<file path="config.mk">
export PLATFORM = asap7
export DESIGN_NAME = ifetch_unit_flat
export DESIGN_NICKNAME = d
export VERILOG_FILES = /design/src/rtl/ifetch_if.sv /design/src/rtl/ifetch_unit.sv /design/src/flat_wrapper.sv
export SDC_FILE = /design/constraint.sdc
export NUM_CORES = 1
export LEC_CHECK = 0
export ABC_AREA = 0
export BUFFER_PORTS_ARGS = -buffer_cell BUFx4_ASAP7_75t_R
export CORE_MARGIN = 2
export CORE_UTILIZATION = 55
export CORNER = TC
export DETAILED_ROUTE_END_ITERATION = 8
export GPL_ROUTABILITY_DRIVEN = 0
export PLACE_DENSITY = 0.76
export SYNTH_ARGS = -nofsm -noshare
export SYNTH_HDL_FRONTEND = slang
export SYNTH_SLANG_ARGS = --single-unit
</file>
<file path="constraint.sdc">
# times in ps, capacitances in fF
create_clock -name clk_in -period 465 [get_ports clk_in]
set_input_delay 46.5 -clock clk_in [delete_from_list [all_inputs] [get_ports clk_in]]
set_output_delay 46.5 -clock clk_in [all_outputs]
set_load 5 [all_outputs]
</file>
<file path="src/rtl/ifetch_if.sv">
// ifetch_if: ICache request/return, backend redirect and decoder handshake of the fetch unit
interface ifetch_if;
  logic        fetch_able;
  logic [31:0] fetch_pc;
  logic        ic_hit;
  logic [31:0] ic_ins;
  logic [31:0] ic_pc;
  logic        flush;
  logic [31:0] flush_pc;
  logic        ins_valid;
  logic [31:0] ins_out;
  logic [31:0] ins_pc;
  logic        pred_taken;
  logic [31:0] pred_pc;
  logic        issue_ready;
  modport master (
    output fetch_able, fetch_pc, ins_valid, ins_out, ins_pc, pred_taken, pred_pc,
    input  ic_hit, ic_ins, ic_pc, flush, flush_pc, issue_ready
  );
  modport slave (
    input  fetch_able, fetch_pc, ins_valid, ins_out, ins_pc, pred_taken, pred_pc,
    output ic_hit, ic_ins, ic_pc, flush, flush_pc, issue_ready
  );
endinterface

</file>
<file path="src/rtl/ifetch_unit.sv">
// ifetch_unit: static-predicting PC generator feeding an instruction FIFO to the decoder
module ifetch_unit #(
  parameter logic [31:0] RESET_PC    = 32'h0,
  parameter int          QUEUE_DEPTH = 4,
  parameter int          QUEUE_AW    = 2
) (
  input logic      clk_in,
  input logic      rst_in,
  input logic      rdy_in,
  ifetch_if.master bus
);
  typedef enum logic {FETCH, JALR_WAIT} state_t;
  state_t state, state_nx;
  logic [31:0] pc, next_pc, j_imm, b_imm;
  logic [QUEUE_AW:0] count;
  logic [QUEUE_AW-1:0] rd_ptr, wr_ptr;
  logic [31:0] ins_q [QUEUE_DEPTH];
  logic [31:0] pc_q [QUEUE_DEPTH];
  logic [31:0] pred_q [QUEUE_DEPTH];
  logic taken_q [QUEUE_DEPTH];
  logic jal, br_back, jalr, taken, push, pop, valid;
  always_comb begin
    jal = bus.ic_ins[6:0] == 7'b1101111;
    br_back = bus.ic_ins[6:0] == 7'b1100011 && bus.ic_ins[31];
    jalr = bus.ic_ins[6:0] == 7'b1100111;
    j_imm = {{11{bus.ic_ins[31]}}, bus.ic_ins[31], bus.ic_ins[19:12], bus.ic_ins[20], bus.ic_ins[30:21], 1'b0};
    b_imm = {{19{bus.ic_ins[31]}}, bus.ic_ins[31], bus.ic_ins[7], bus.ic_ins[30:25], bus.ic_ins[11:8], 1'b0};
    taken = jal | br_back;
    next_pc = pc + (jal ? j_imm : br_back ? b_imm : 32'd4);
    valid = count != '0;
    // count never exceeds QUEUE_DEPTH, so its MSB alone marks a full queue
    bus.fetch_able = rdy_in & ~rst_in & ~bus.flush & (state == FETCH) & ~count[QUEUE_AW];
    push = bus.fetch_able & bus.ic_hit & (bus.ic_pc == pc);
    pop = valid & bus.issue_ready;
    state_nx = bus.flush ? FETCH : (push && jalr) ? JALR_WAIT : state;
    bus.fetch_pc = pc;
    bus.ins_valid = valid;
    bus.ins_out = valid ? ins_q[rd_ptr] : '0;
    bus.ins_pc = valid ? pc_q[rd_ptr] : '0;
    bus.pred_pc = valid ? pred_q[rd_ptr] : '0;
    bus.pred_taken = valid & taken_q[rd_ptr];
  end
  always_ff @(posedge clk_in) begin
    if (rst_in) begin
      state <= FETCH;
      pc <= RESET_PC;
      count <= '0;
      rd_ptr <= '0;
      wr_ptr <= '0;
    end else if (rdy_in) begin
      state <= state_nx;
      if (bus.flush) begin
        pc <= bus.flush_pc;
        count <= '0;
        rd_ptr <= '0;
        wr_ptr <= '0;
      end else begin
        if (push) pc <= next_pc;
        if (push) wr_ptr <= wr_ptr + 1'b1;
        if (pop) rd_ptr <= rd_ptr + 1'b1;
        count <= count + {{QUEUE_AW{1'b0}}, push} - {{QUEUE_AW{1'b0}}, pop};
      end
    end
  end
  always_ff @(posedge clk_in) begin
    if (push) begin
      ins_q[wr_ptr] <= bus.ic_ins;
      pc_q[wr_ptr] <= pc;
      pred_q[wr_ptr] <= next_pc;
      taken_q[wr_ptr] <= taken;
    end
  end
endmodule
</file>
<file path="src/flat_wrapper.sv">
// flat-port wrapper written by rule: the top's interface ports become plain ports
module ifetch_unit_flat 
#(
  parameter logic [31:0] RESET_PC    = 32'h0,
  parameter int          QUEUE_DEPTH = 4,
  parameter int          QUEUE_AW    = 2
)
  (clk_in, rst_in, rdy_in, bus_fetch_able, bus_fetch_pc, bus_ins_valid, bus_ins_out, bus_ins_pc, bus_pred_taken, bus_pred_pc, bus_ic_hit, bus_ic_ins, bus_ic_pc, bus_flush, bus_flush_pc, bus_issue_ready);
  ifetch_if bus_i ();
  input logic clk_in;
  input logic rst_in;
  input logic rdy_in;
  output wire logic [$bits(bus_i.fetch_able)-1:0] bus_fetch_able;
  output wire logic [$bits(bus_i.fetch_pc)-1:0] bus_fetch_pc;
  output wire logic [$bits(bus_i.ins_valid)-1:0] bus_ins_valid;
  output wire logic [$bits(bus_i.ins_out)-1:0] bus_ins_out;
  output wire logic [$bits(bus_i.ins_pc)-1:0] bus_ins_pc;
  output wire logic [$bits(bus_i.pred_taken)-1:0] bus_pred_taken;
  output wire logic [$bits(bus_i.pred_pc)-1:0] bus_pred_pc;
  input wire logic [$bits(bus_i.ic_hit)-1:0] bus_ic_hit;
  input wire logic [$bits(bus_i.ic_ins)-1:0] bus_ic_ins;
  input wire logic [$bits(bus_i.ic_pc)-1:0] bus_ic_pc;
  input wire logic [$bits(bus_i.flush)-1:0] bus_flush;
  input wire logic [$bits(bus_i.flush_pc)-1:0] bus_flush_pc;
  input wire logic [$bits(bus_i.issue_ready)-1:0] bus_issue_ready;
  assign bus_fetch_able = bus_i.fetch_able;
  assign bus_fetch_pc = bus_i.fetch_pc;
  assign bus_ins_valid = bus_i.ins_valid;
  assign bus_ins_out = bus_i.ins_out;
  assign bus_ins_pc = bus_i.ins_pc;
  assign bus_pred_taken = bus_i.pred_taken;
  assign bus_pred_pc = bus_i.pred_pc;
  assign bus_i.ic_hit = bus_ic_hit;
  assign bus_i.ic_ins = bus_ic_ins;
  assign bus_i.ic_pc = bus_ic_pc;
  assign bus_i.flush = bus_flush;
  assign bus_i.flush_pc = bus_flush_pc;
  assign bus_i.issue_ready = bus_issue_ready;
  ifetch_unit #(.RESET_PC(RESET_PC), .QUEUE_DEPTH(QUEUE_DEPTH), .QUEUE_AW(QUEUE_AW)) u_core (.clk_in(clk_in), .rst_in(rst_in), .rdy_in(rdy_in), .bus(bus_i));
endmodule
</file>
# After elaboration in Yosys (flattened, before gate mapping)

Memories as Yosys holds them, arrays and structs flattened. A register that Yosys moved wholly into a read port is not among the register bits.
Index checks and enable logic that the tools add are counted.

Add/subtract/negate cells: 5
Equality and inequality tests: 4
Multiplexer cells: 24
Bitwise operators: 13
Reduce and logical (&&, ||, !) cells: 9

Operators with widths:

| cell                  | count |
|---|---|
| $mux W32              | 7 |
| $add A32 B32 Y32      | 1 |
| $eq A32 B32 Y1        | 1 |
| $mux W2               | 12 |
| $eq A7 B7 Y1 const B  | 3 |
| $and A1 B1 Y1         | 8 |
| $reduce_and A2 Y1     | 3 |
| $reduce_bool A2 Y1    | 3 |
| $add A2 B1 Y2 const B | 2 |
| $mux W1               | 4 |
| $not A1 Y1            | 4 |
| $add A3 B1 Y3         | 1 |
| $mux W3               | 1 |
| $reduce_bool A3 Y1    | 1 |
| $sub A3 B1 Y3         | 1 |
| $logic_and A1 B1 Y1   | 2 |
| $or A1 B1 Y1          | 1 |

Register bits: 40
Bits in writable memories: 388
Input bits: 102
Output and inout bits: 131
Word-level logic and storage cells: 64
Memories kept: 4

Memories:

| memory         | words | bits a word | read ports | clocked after memory_dff | wr ports | line              | text |
|---|---|---|---|---|---|---|---|
| u_core.ins_q   | 4     | 32          | 1          | 1                        | 1        | ifetch_unit.sv:17 | `logic [31:0] ins_q [QUEUE_DEPTH];` |
| u_core.pc_q    | 4     | 32          | 1          | 1                        | 1        | ifetch_unit.sv:18 | `logic [31:0] pc_q [QUEUE_DEPTH];` |
| u_core.pred_q  | 4     | 32          | 1          | 1                        | 1        | ifetch_unit.sv:19 | `logic [31:0] pred_q [QUEUE_DEPTH];` |
| u_core.taken_q | 4     | 1           | 1          | 1                        | 1        | ifetch_unit.sv:20 | `logic taken_q [QUEUE_DEPTH];` |

# Longest topological paths before layout

Gate-level depths: netlist (run 1).

Word-level depth: 10
Gate-level depth with buffers: 16
Depth with buffers taken out: 14

# Worst setup path before layout (run 1)

No wires, ideal clock.

Path kind: input -> register
Start: in bus_ic_ins[0]
End: reg u_core.pc[29] (netlist: u_core.bus.fetch_pc[29])
Library setup time: 6.4 ps
Arrival: 494.6 ps
Required time: 458.6 ps
Setup slack: -36.0 ps
Stages: 16
Cell sequence: AND3x2 -> AND3x1 -> BUFx6f -> OA211x2 -> BUFx6f -> FAx1 -> OR4x1 -> AO21x1 -> AND4x1 -> OR4x1 -> NAND2x1 -> AO211x2 -> AO21x1 -> AO32x1 -> XNOR2x2 -> AO221x1

Cells in the longest elaborated chain, start to end: 7
Elaborated cells between the ends (all ways): 8
Those cells by class: add/sub: 1; eq/ne: 2; mux: 4; reduce/logical: 1

RTL lines:

| element              | line               | text |
|---|---|---|
| start, declared      | flat_wrapper.sv:21 | `input wire logic [$bits(bus_i.ic_ins)-1:0] bus_ic_ins;` |
| $eq A7 B7 Y1         | ifetch_unit.sv:24  | `br_back = bus.ic_ins[6:0] == 7'b1100011 && bus.ic_ins[31];` |
| $logic_and A1 B1 Y1  | ifetch_unit.sv:24  |  |
| $mux W32             | ifetch_unit.sv:29  | `next_pc = pc + (jal ? j_imm : br_back ? b_imm : 32'd4);` |
| $mux W32 *           | ifetch_unit.sv:29  |  |
| $add A32 B32 Y32 *   | ifetch_unit.sv:29  |  |
| $mux W32 *           | ifetch_unit.sv:58  | `if (push) pc <= next_pc;` |
| $mux W32 *           | ifetch_unit.sv:52  | `if (bus.flush) begin` |
| end signal, assigned | ifetch_unit.sv:53  | `pc <= bus.flush_pc;` |
| end signal, assigned | ifetch_unit.sv:58  |  |
| end, declared        | ifetch_unit.sv:14  | `logic [31:0] pc, next_pc, j_imm, b_imm;` |

Mark *: on every way between the ends. The rest lies on a longest branch, timed or not. The select of a mux whose other input is x is not followed.
A chain may end at the register's enable or synchronous reset.

# Worst setup path in the final report (run 1)

Start: reg u_core.pc[16] (netlist: u_core.bus.fetch_pc[16])
End: mem u_core.ins_q[3][23]

Cells in the longest elaborated chain, start to end: 4

RTL lines:

| element                       | line              | text |
|---|---|---|
| $eq A32 B32 Y1                | ifetch_unit.sv:33 | `push = bus.fetch_able & bus.ic_hit & (bus.ic_pc == pc);` |
| $and A1 B1 Y1                 | ifetch_unit.sv:33 |  |
| $mux W1                       | ifetch_unit.sv:66 | `if (push) begin` |
| $mux W1 (not written as such) | ifetch_unit.sv:67 | `ins_q[wr_ptr] <= bus.ic_ins;` |
| end, declared                 | ifetch_unit.sv:17 |  |

Every way passes these cells.

==> results.md, run 1 <==
* Status: finished, violations left
* Violated checks: negative setup slack
* Hold Violations, Final at 0
* Worst slew pin tran at 184 ps
* M3 routed WL at between 4000 and 5000 microns
* FF+latch count, synth at approximately 430
* Slew HR at ~42%
* Main combinational cell family by area after synthesis: compound AO/OA/AOI/OAI gates
* First-pass GRT wire length at roughly 14000 microns
* First-pass DRT Iterations at 4
* I/O pin cnt at ~230
* PortBufs at 232
* Total grt overflow at 0
* PnR Total Power at roughly 2.1 mW
* Hold path startpoint: bus_ic_ins[0]
* Dpl hpwl at around 6800 microns
* H-tree levels at 1
* Fillers at between 3000 and 4000
* Worst Hold Class: input port to flip-flop
* Clock root buffer: BUFx8
* Seq/Total Area, Yosys at between 30% and 40%
* Syn Nets at between 2000 and 3000
* Pin count of the biggest net entering global routing at 97
* Dpl cells at 3222
* TritonCTS clock tree: built
* Post-route setup slack at -4.66 ps
* DRC marker count from the first detailed-route iteration at about 770
* Finished Layout Cells at roughly 3300
* Routed Antenna Nets at 0
* Largest delay share family, worst path: simple AND/OR/NAND/NOR gates
* Warning count from the yosys run at 1
* Clock Pin Slew Worst Setup and Hold Paths at roughly 18 ps
* Final setup viols at 5
* CP startpoint: u_core.bus.fetch_pc[16]
* Reg-to-reg startpoint: u_core.bus.fetch_pc[16]
* Total CTS buffers at 23
* R2r worst-path depth at 10
* CTS max path bufs at 3
* Crit path max fanout at 53
* Startpoint types: flip-flop
* Pleak at between 400 and 500 nW
* Top sig layer: M6
* RSZ-0062 raised after global routing: true
* Crit share post-route at 101%
* CP Cell Sequence: INVx1, AO22x1, OR4x1, OR4x1, OR4x1, NOR2x2, AND3x2, BUFx24, OR2x2, OA21x2
* Worst hold endpoint: u_core.ins_q[3][0]
* Power Density at ~5400 mW/mm^2
* Synth Cell Area at 344 sq um
* Hold-critical path depth at 3
* DRC at 0
* Asr flop ratio synth at 0%
* DR vias at roughly 27000
* VDD IR max at between 3 and 4 mV
* Vias per cell at between 8 and 9
* Xor-xnor portion of the synthesized cell area at under 10%
* DRT M2 WL at 3250 microns
* Die Y at between 20 and 30 microns
* Fin. max-slew vios at 0
* Die ar. at about 840 sq um
* RR Endpoint: u_core.ins_q[3][23]
* Compound-Gate Fraction of Synth Area at between 30% and 40%
* Final nets at between 3000 and 4000
* Post-Syn Instances at 2795
* Vias in the first global route at roughly 24000
* Diodes inserted at 0
* Starting Density at a little under three fifths
* Most used cell, CP: OR4x1
* Buf+Inv Stages, Crit Path at 2
* Worst Skew at between 10 and 15 ps
* Share of cells above drive strength 1 at between 50 and 60%
* Avg Synthesized Cell Area at between 0.1 and 0.15 sq um
* Total wire length at 9130 microns
* Final min period at 470 ps
* Gr usage total at about an eighth
* # Max-Cap Violations at 0
* Slowest CP cell: DFFHQNx1
* Register-to-Register Setup Slack at -5 ps
* Post-synthesis adder-cell area fraction at less than 1%
* Floorplan core area at 612 sq um
* Die Width at between 20 and 30 microns
* Synth-to-Final Area Change at 15.3%
* M4 wire length at 1370 microns
* Row cnt at just over 90
* Post-synthesis simple-gate area fraction at 21.6%
* Critical Path AT at between 500 and 600 ps
* Worst Path Class, Setup: flip-flop to flip-flop
* Most common flop cell mapped by yosys: DFFHQNx1
* Endpoint class of the critical path: flip-flop
* Clock sinks at around 430
* Fmax at ~2100 MHz
* Distinct cell type count after synthesis at between 40 and 50
* Hold slack at 5.92 ps
* Max incr delay on CP at between 70 and 80 ps
* Req. time, crit path at around 550 ps
* WL/cell at 2.76 microns
* Final core utilization at around 65%
* Clock Latency Late Sink at between 90 and 100 ps
[worst register-to-register path, stage by stage, from the launching register on]
cell	delay, ps
DFFHQNx1	72
INVx1	18
AO22x1	31
OR4x1	34
OR4x1	38
OR4x1	52
NOR2x2	28
AND3x2	41
BUFx24	29
OR2x2	89
OA21x2	22
[worst max path at each step]
stage | endpoint | slack (ps) | cells after the start
finish | u_core.ins_q[3][23] | -5 | 10
floorplan | u_core.bus.fetch_pc[19] | -29 | 16
global route | u_core.ins_q[3][23] | -4 | 10
detailed placement | u_core.bus.fetch_pc[19] | -47 | 15
CTS | u_core.bus.fetch_pc[29] | 5 | 12
global placement | u_core.bus.fetch_pc[19] | -45 | 15
[cells by family (layout without fill, tap and decap cells)]
family                   after synthesis  in the layout
XOR/XNOR                              63             63
adder cells (fa/ha/maj)                8              8
buffers and inverters                515            852
flip-flops                           426            426
AO/OA/AOI/OAI                        949            949
AND/OR/NAND/NOR                      834            834
[synth_stat cells (19+ instances only)]
cell      instances  share of area [%]
AO32x1           19               0.64
BUFx2           241                5.1
NOR2x1           35               0.89
INVx1           268                3.4
XNOR2x2          58                2.7
OR2x2           145                3.7
NAND2x1         470                 12
AO21x1           63                1.6
AND4x1           19               0.56
AND3x1           51                1.3
OA21x2          517                 15
AND2x2           55                1.4
OA211x2         241                8.2
DFFHQNx1        426                 36
AO221x1          27                1.1
AOI21x1          21               0.71
OR3x1            24               0.61
[cells in the final DEF (no fill, tap or decap), drive strengths merged, types with 55 or more instances in the layout]
master,count
INV,269
BUF,582
DFFHQN,426
OR2,145
OA21,517
AO21,64
XNOR2,59
AND2,55
NAND2,471
OA211,241
[timing repair]
action                                 CTS  global route
endpoints found under the hold margin  117             1
setup buffers                            0             1
resized for setup                        0             8
setup endpoints to repair                0            72
hold buffers                            48             1
[metal layers]
layer  GRT usage [%]  up-vias
M7                 0        -
M6                 0        0
M5              2.94        4
M4              4.21      241
M3              24.6     1938
M2              30.0    14500
M1                 -    10100
[area by class of cell]
type                       instances  area [sq um]  area share [%]
timing repair buffer             542          54.6            13.8
sequential                       426           124            31.3
tap                              182          5.31            1.34
clock inverter                     2         0.467           0.118
multi-input combinational       1854           190            47.9
clock buffer                      40          10.2            2.59
inverter                         268          11.8            2.96
[registers in the layout, summed over array words and instances, names as in the netlist, named ones only]
signal and flops:
u_core.state 1, u_core.pred_q 124, u_core.pc_q 128, u_core.count 3
u_core.rd_ptr 2, u_core.wr_ptr 2, u_core.taken_q 4, u_core.ins_q 128
u_core.bus.fetch_pc 32
[where the power goes]
part	leakage [nW]	switching, mW	internal (mW)
clock	16.1	0.388	0.463
sequential	92.1	0.00588	1.09
combinational	377	0.101	0.0941
[stage by stage]
| step | setup slack [ps] | instance area, sq um | setup TNS [ps] |
|---|---|---|---|
| after detailed placement | -47.4 | 382 | -2843 |
| after CTS | 5.11 | 396 | 0 |
| final | -4.66 | 396 | -13.3 |
| after floorplan | -29.3 | 344 | -616 |
| after global routing | -3.59 | 396 | -8.50 |
| after global placement | -45.1 | 382 | -2625 |
Power figures use the tool's default switching activity.
==> inputs of run 2 (changes only) <==
BUFFER_PORTS_ARGS = unset   (was -buffer_cell BUFx4_ASAP7_75t_R)
CORE_UTILIZATION = 58   (was 55)
CTS_CLUSTER_SIZE = 40   (was unset)
DONT_BUFFER_PORTS = 1   (was unset)
==> run 2 against run 1 <==
  * The flow still finishes with violations (negative setup slack)
  * Utilization hardly changed
  * Worst hold slack worse by 3.0 ps
  * Sequential share of layout area is 1.5 points higher
  * Non-clock buffer count is 148 lower
  * Clock skew is 0.26 ps higher
  * Clock-buffer cell count is 4 lower
  * Wire length is 2.5% higher
  * Flip-flop and latch count stayed put
  * Final area is 4.7% lower
  * Power is 4.6% lower
  * Critical path type is now flip-flop to output port
==> results.md, run 2 (synthesized netlist as in run 1, its figures left out) <==
* Worst Skew at around 11 ps
* Power Density at around 5400 mW/mm^2
* Share of cells above drive strength 1 at between 50% and 60%
* Hold slack at a little under 3 ps
* Biggest regs: u_core.ins_q (128), u_core.pc_q (128), u_core.pred_q (124)
* Clock root buffer: BUFx8
* Pin count of the biggest net entering global routing at 100
* Final setup viols at 8
* Worst Hold Class: input port to flip-flop
* Die Y at about 28 microns
* Row cnt at 89
* First-pass GRT wire length at approximately 13000 microns
* R2r worst-path depth at 13
* Final nets at 3071
* I/O pin cnt at roughly 230
* H-tree levels at 1
* Vias in the first global route at 23100
* Worst Path Class, Setup: flip-flop to output port
* Clock Latency Late Sink at between 90 and 100 ps
* Req. time, crit path at roughly 420 ps
* First-pass DRT Iterations at 4
* Fillers at approximately 2900
* Hold Violations, Final at 0
* Dpl hpwl at 6480 microns
* Gr usage total at a little over an eighth
* CTS max path bufs at 3
* Most common cell after layout, fill and taps aside: OA21x2
* Post-route setup slack at -2.37 ps
* Hold-critical path depth at 3
* Total wire length at 9360 microns
* Vias per cell at 8.47
* Most frequent cells in the layout: 517 x OA21x2, 467 x NAND2x1, 423 x DFFHQNx1
* Status: finished, violations left
* Final core utilization at between 60% and 70%
* Register-to-Register Setup Slack at -0.7 ps
* VDD IR max at just under 3 mV
* PnR Total Power at ~2 mW
* Startpoint types: flip-flop
* Hold path startpoint: bus_flush_pc[4]
* Total CTS buffers at 24
* DRC at 0
* CP startpoint: u_core.count[2]
* Slew HR at 8.21%
* Total grt overflow at 0
* DRC marker count from the first detailed-route iteration at 633
* Starting Density at about 60%
* WL/cell at 2.96 microns
* Final min period at 467 ps
* PortBufs at 0
* DR vias at between 20000 and 30000
* Post-place setup slack at -23.6 ps
* Crit path max fanout at slightly below 100
* Diodes inserted at 0
* Floorplan core area at around 600 sq um
* Endpoint class of the critical path: output port
* Reg-to-reg startpoint: u_core.bus.fetch_pc[16]
* Die Width at roughly 28 microns
* Routed Antenna Nets at 0
* TritonCTS clock tree: built
* Setup TNS at -5.19 ps
* Synth-to-Final Area Change at 9.91%
* Pleak at about 450 nW
* Worst slew pin tran at just under 300 ps
* Clock sinks at around 430
* Violated checks: negative setup slack
* Die ar. at 803 sq um
* Fin. max-slew vios at 0
* Fmax at between 2000 and 2500 MHz
* # Max-Cap Violations at 0
* Critical Path AT at 421 ps
* Crit share post-route at 101%
* Clock Pin Slew Worst Setup and Hold Paths at about 18 ps
==> run 2: cell count changes in the layout (fill, tap and decap cells not counted), moves of 3 or more <==
cell	before	now
BUFx24	6	3
BUFx16f	20	24
BUFx3	194	146
NAND2x2	1	4
BUFx4f	7	13
INVx3	0	3
BUFx12f	0	6
BUFx4	232	2
NAND2x1	470	467
BUFx2	54	192
BUFx6f	61	37
==> run 2: stage by stage <==
stage,area [sq um],instances
floorplan,344,2795
global placement,351,2916
detailed placement,351,2916
CTS,374,3139
global route,378,3161
finish,378,3161
==> run 2: layout make-up <==
| type | instances | area, sq um | area share (%) |
|---|---|---|---|
| well taps | 178 | 5.19 | 1.37 |
| clock buffers | 36 | 8.86 | 2.35 |
| multi-input cells | 1854 | 190 | 50.3 |
| inverters | 268 | 11.8 | 3.11 |
| repair buffers | 394 | 36.9 | 9.78 |
| flip-flops and latches | 426 | 124 | 32.9 |
| clock inverters | 5 | 0.656 | 0.174 |
==> run 2: worst max-delay path, stage by stage, from the launching register on <==
cell and delay, ps:
DFFHQNx1 58, INVx1 21, OR3x1 44, BUFx16f 35, OA21x2 72
==> run 2: report_power, final <==
part	leakage [nW]	total (mW)	internal [mW]	switching, mW
Combinational	343	0.162	0.0738	0.0881
Clock	14.1	0.785	0.398	0.387
Sequential	92.1	1.09	1.09	0.00627
Total	449	2.04	1.56	0.482
==> run 2: worst paths after layout <==
path / endpoint
setup / recovery: bus_pred_pc[24]
hold / removal: u_core.bus.fetch_pc[4]
setup reg to reg: u_core.ins_q[2][17]
hold reg to reg: u_core.pred_q[1][2]
==> run 2: per-layer routing <==
layer	wire (microns)	vias up	GRT usage (%)
M7	0	-	0
M6	5	0	0.176
M5	361	10	2.96
M4	1710	305	7.16
M3	4240	2263	25.3
M2	3040	14400	29.3
M1	-	9776	-
==> run 2: timing repair <==
| item | in CTS | in global routing |
|---|---|---|
| hold buffers | 182 | 6 |
| endpoints found under the setup margin | 0 | 80 |
| resized for setup | 0 | 36 |
| hold endpoints to repair | 162 | 6 |
| setup buffers | 0 | 14 |
==> inputs of run 3 (changes only) <==
--- a/constraint.sdc
+++ b/constraint.sdc
@@ -3,3 +3,3 @@
 set_input_delay 46.5 -clock clk_in [delete_from_list [all_inputs] [get_ports clk_in]]
 set_output_delay 46.5 -clock clk_in [all_outputs]
-set_load 5 [all_outputs]
+set_load 0.5 [all_outputs]
==> run 3 against run 2 <==
  * The flow still finishes with violations (negative setup slack)
  * Power grew 1.0%
  * Sequential share of layout area grew 0.11 points
  * Fmax shrank 0.39%
  * Flip-flop and latch count is the same
  * Worst hold slack lost 0.47 ps
  * Critical endpoint is now u_core.ins_q[1][17]
  * Largest cell class unchanged
==> results.md, run 3 (synthesized netlist as in run 1, its figures left out) <==
* PortBufs at 0
* Die ar. at between 800 and 900 sq um
* CTS max path bufs at 3
* Hold Violations, Final at 0
* Fillers at 2885
* Pleak at ~440 nW
* Endpoint class of the critical path: flip-flop
* # Max-Cap Violations at 0
* First-pass GRT wire length at about 13000 microns
* Gr usage total at 13.1%
* Vias in the first global route at ~23000
* Die Width at between 20 and 30 microns
* Most frequent cells in the layout: 517 x OA21x2, 457 x NAND2x1, 422 x DFFHQNx1
* Worst slew pin tran at 233 ps
* Clock root buffer: BUFx8
* Violated checks: negative setup slack
* Synth-to-Final Area Change at 9.56%
* Starting Density at 59.0%
* Worst Skew at approximately 14 ps
* Share of cells above drive strength 1 at roughly half
* Most common cell after layout, fill and taps aside: OA21x2
* Setup crit end: u_core.ins_q[1][17]
* Final nets at between 3000 and 4000
* Post-route setup slack at -4.21 ps
* Clock sinks at between 400 and 500
* Fmax at 2130 MHz
* Row cnt at 89
* VDD IR max at between 2 and 3 mV
* Diodes inserted at 0
* Floorplan core area at about 580 sq um
* Power Density at around 5500 mW/mm^2
* Worst Hold Class: input port to flip-flop
* Startpoint types: flip-flop
* H-tree levels at 1
* Final core utilization at ~65%
* GRT M4 Usage at 7.41%
* Total CTS buffers at 23
* DRC marker count from the first detailed-route iteration at between 700 and 800
* Die Y at 28.3 microns
* Total wire length at 9230 microns
* Fin. max-slew vios at 0
* Clock Pin Slew Worst Setup and Hold Paths at between 20 and 25 ps
* CP startpoint: u_core.bus.fetch_pc[16]
* RSZ-0062 raised after global routing: true
* Final min period at about 470 ps
* WL/cell at a little under 3 microns
* First-pass DRT Iterations at 4
* Crit path max fanout at 69
* R2r worst-path depth at 11
* Hold slack at around 2.4 ps
* DRC at 0
* I/O pin cnt at 233
* Biggest regs: u_core.ins_q (128), u_core.pc_q (128), u_core.pred_q (124)
* Reg-to-reg startpoint: u_core.bus.fetch_pc[16]
* DR vias at ~26000
* TritonCTS clock tree: built
* Req. time, crit path at roughly 550 ps
* Gr busiest metal: M2
* RR Endpoint: u_core.ins_q[1][17]
* Pin count of the biggest net entering global routing at 100
* Worst Path Class, Setup: flip-flop to flip-flop
* Routed Antenna Nets at 0
* Critical Path AT at approximately 550 ps
* Crit share post-route at 101%
* Clock Latency Late Sink at between 100 and 150 ps
* Vias per cell at 8.36
* Total grt overflow at 0
* Dpl cells at between 2000 and 3000
* Status: finished, violations left
* Dpl hpwl at 6500 microns
* Register-to-Register Setup Slack at -4 ps
* M3 Track Usage GR at between 20% and 30%
* Slew HR at between 20% and 30%
* Finished Layout Cells at between 3000 and 4000
* M2 GRT Util at just under 30%
* Final setup viols at 7
run 3: cell types whose count changed in the layout (fill, tap and decap cells not counted), sizes merged:
cell	change
BUF	-16
CKINVDC	+1
INV	+1
run 3: area by class of cell:
type | instances | area [sq um] | area share, %
timing repair buffer | 379 | 34.4 | 9.14
clock buffer | 35 | 8.92 | 2.37
sequential | 426 | 124 | 33.0
tap | 178 | 5.19 | 1.38
clock inverter | 7 | 1.34 | 0.356
inverter | 268 | 11.8 | 3.12
multi-input combinational | 1854 | 191 | 50.6
run 3: how the worst min path moves through the flow:
stage,cells past startpoint,slack (ps),to,start
2_1_floorplan,1,53,u_core.pred_q[0][2],u_core.pred_q[0][2]
3_3_place_gp,1,48,u_core.wr_ptr[1],rst_in
3_5_place_dp,1,49,u_core.wr_ptr[1],rst_in
4_1_cts,3,0.1,flip-flop,bus_issue_ready
5_1_grt,4,0.1,u_core.bus.fetch_pc[30],bus_flush_pc[30]
6_report,4,2,u_core.bus.fetch_pc[30],bus_flush_pc[30]
run 3: where the power goes:
group / switching (mW) / internal [mW]
Combinational: 0.0801 / 0.0733
Clock: 0.404 / 0.413
Sequential: 0.00636 / 1.09
run 3: critical path, cell delays in order (launching register included):
cell and delay [ps]:
DFFHQNx1 71, INVx1 17, AO22x1 30, OR4x1 33, OR4x1 42, OR4x1 48
NOR2x2 22, AND2x2 31, NAND2x2 17, BUFx24 36, NAND2x2 29, OA21x2 25
run 3: routing by layer:
metal,up-vias,part of all wire (%),wire length (microns)
M4,288,18,1690
M6,0,0.033,3
M7,-,0,0
M1,9746,-,-
M3,2128,45,4150
M5,4,3.8,348
M2,14100,33,3040
run 3: what timing repair did:
action	4_1_cts	5_1_grt
resized for setup	0	39
endpoints found under the setup margin	0	111
endpoints found under the hold margin	169	5
setup buffers	0	8
hold buffers	178	4
run 3: per-stage QoR:
stage          cell area (sq um)  setup TNS (ps)  worst slack [ps]  power (mW)
2_1_floorplan                344            -573             -28.0        1.23
3_3_place_gp                 350            -299             -13.7        1.25
3_5_place_dp                 350            -535             -17.5        1.25
4_1_cts                      373               0              6.02        2.06
5_1_grt                      377            -148             -15.5        2.09
6_report                     377           -16.4             -4.21        2.06
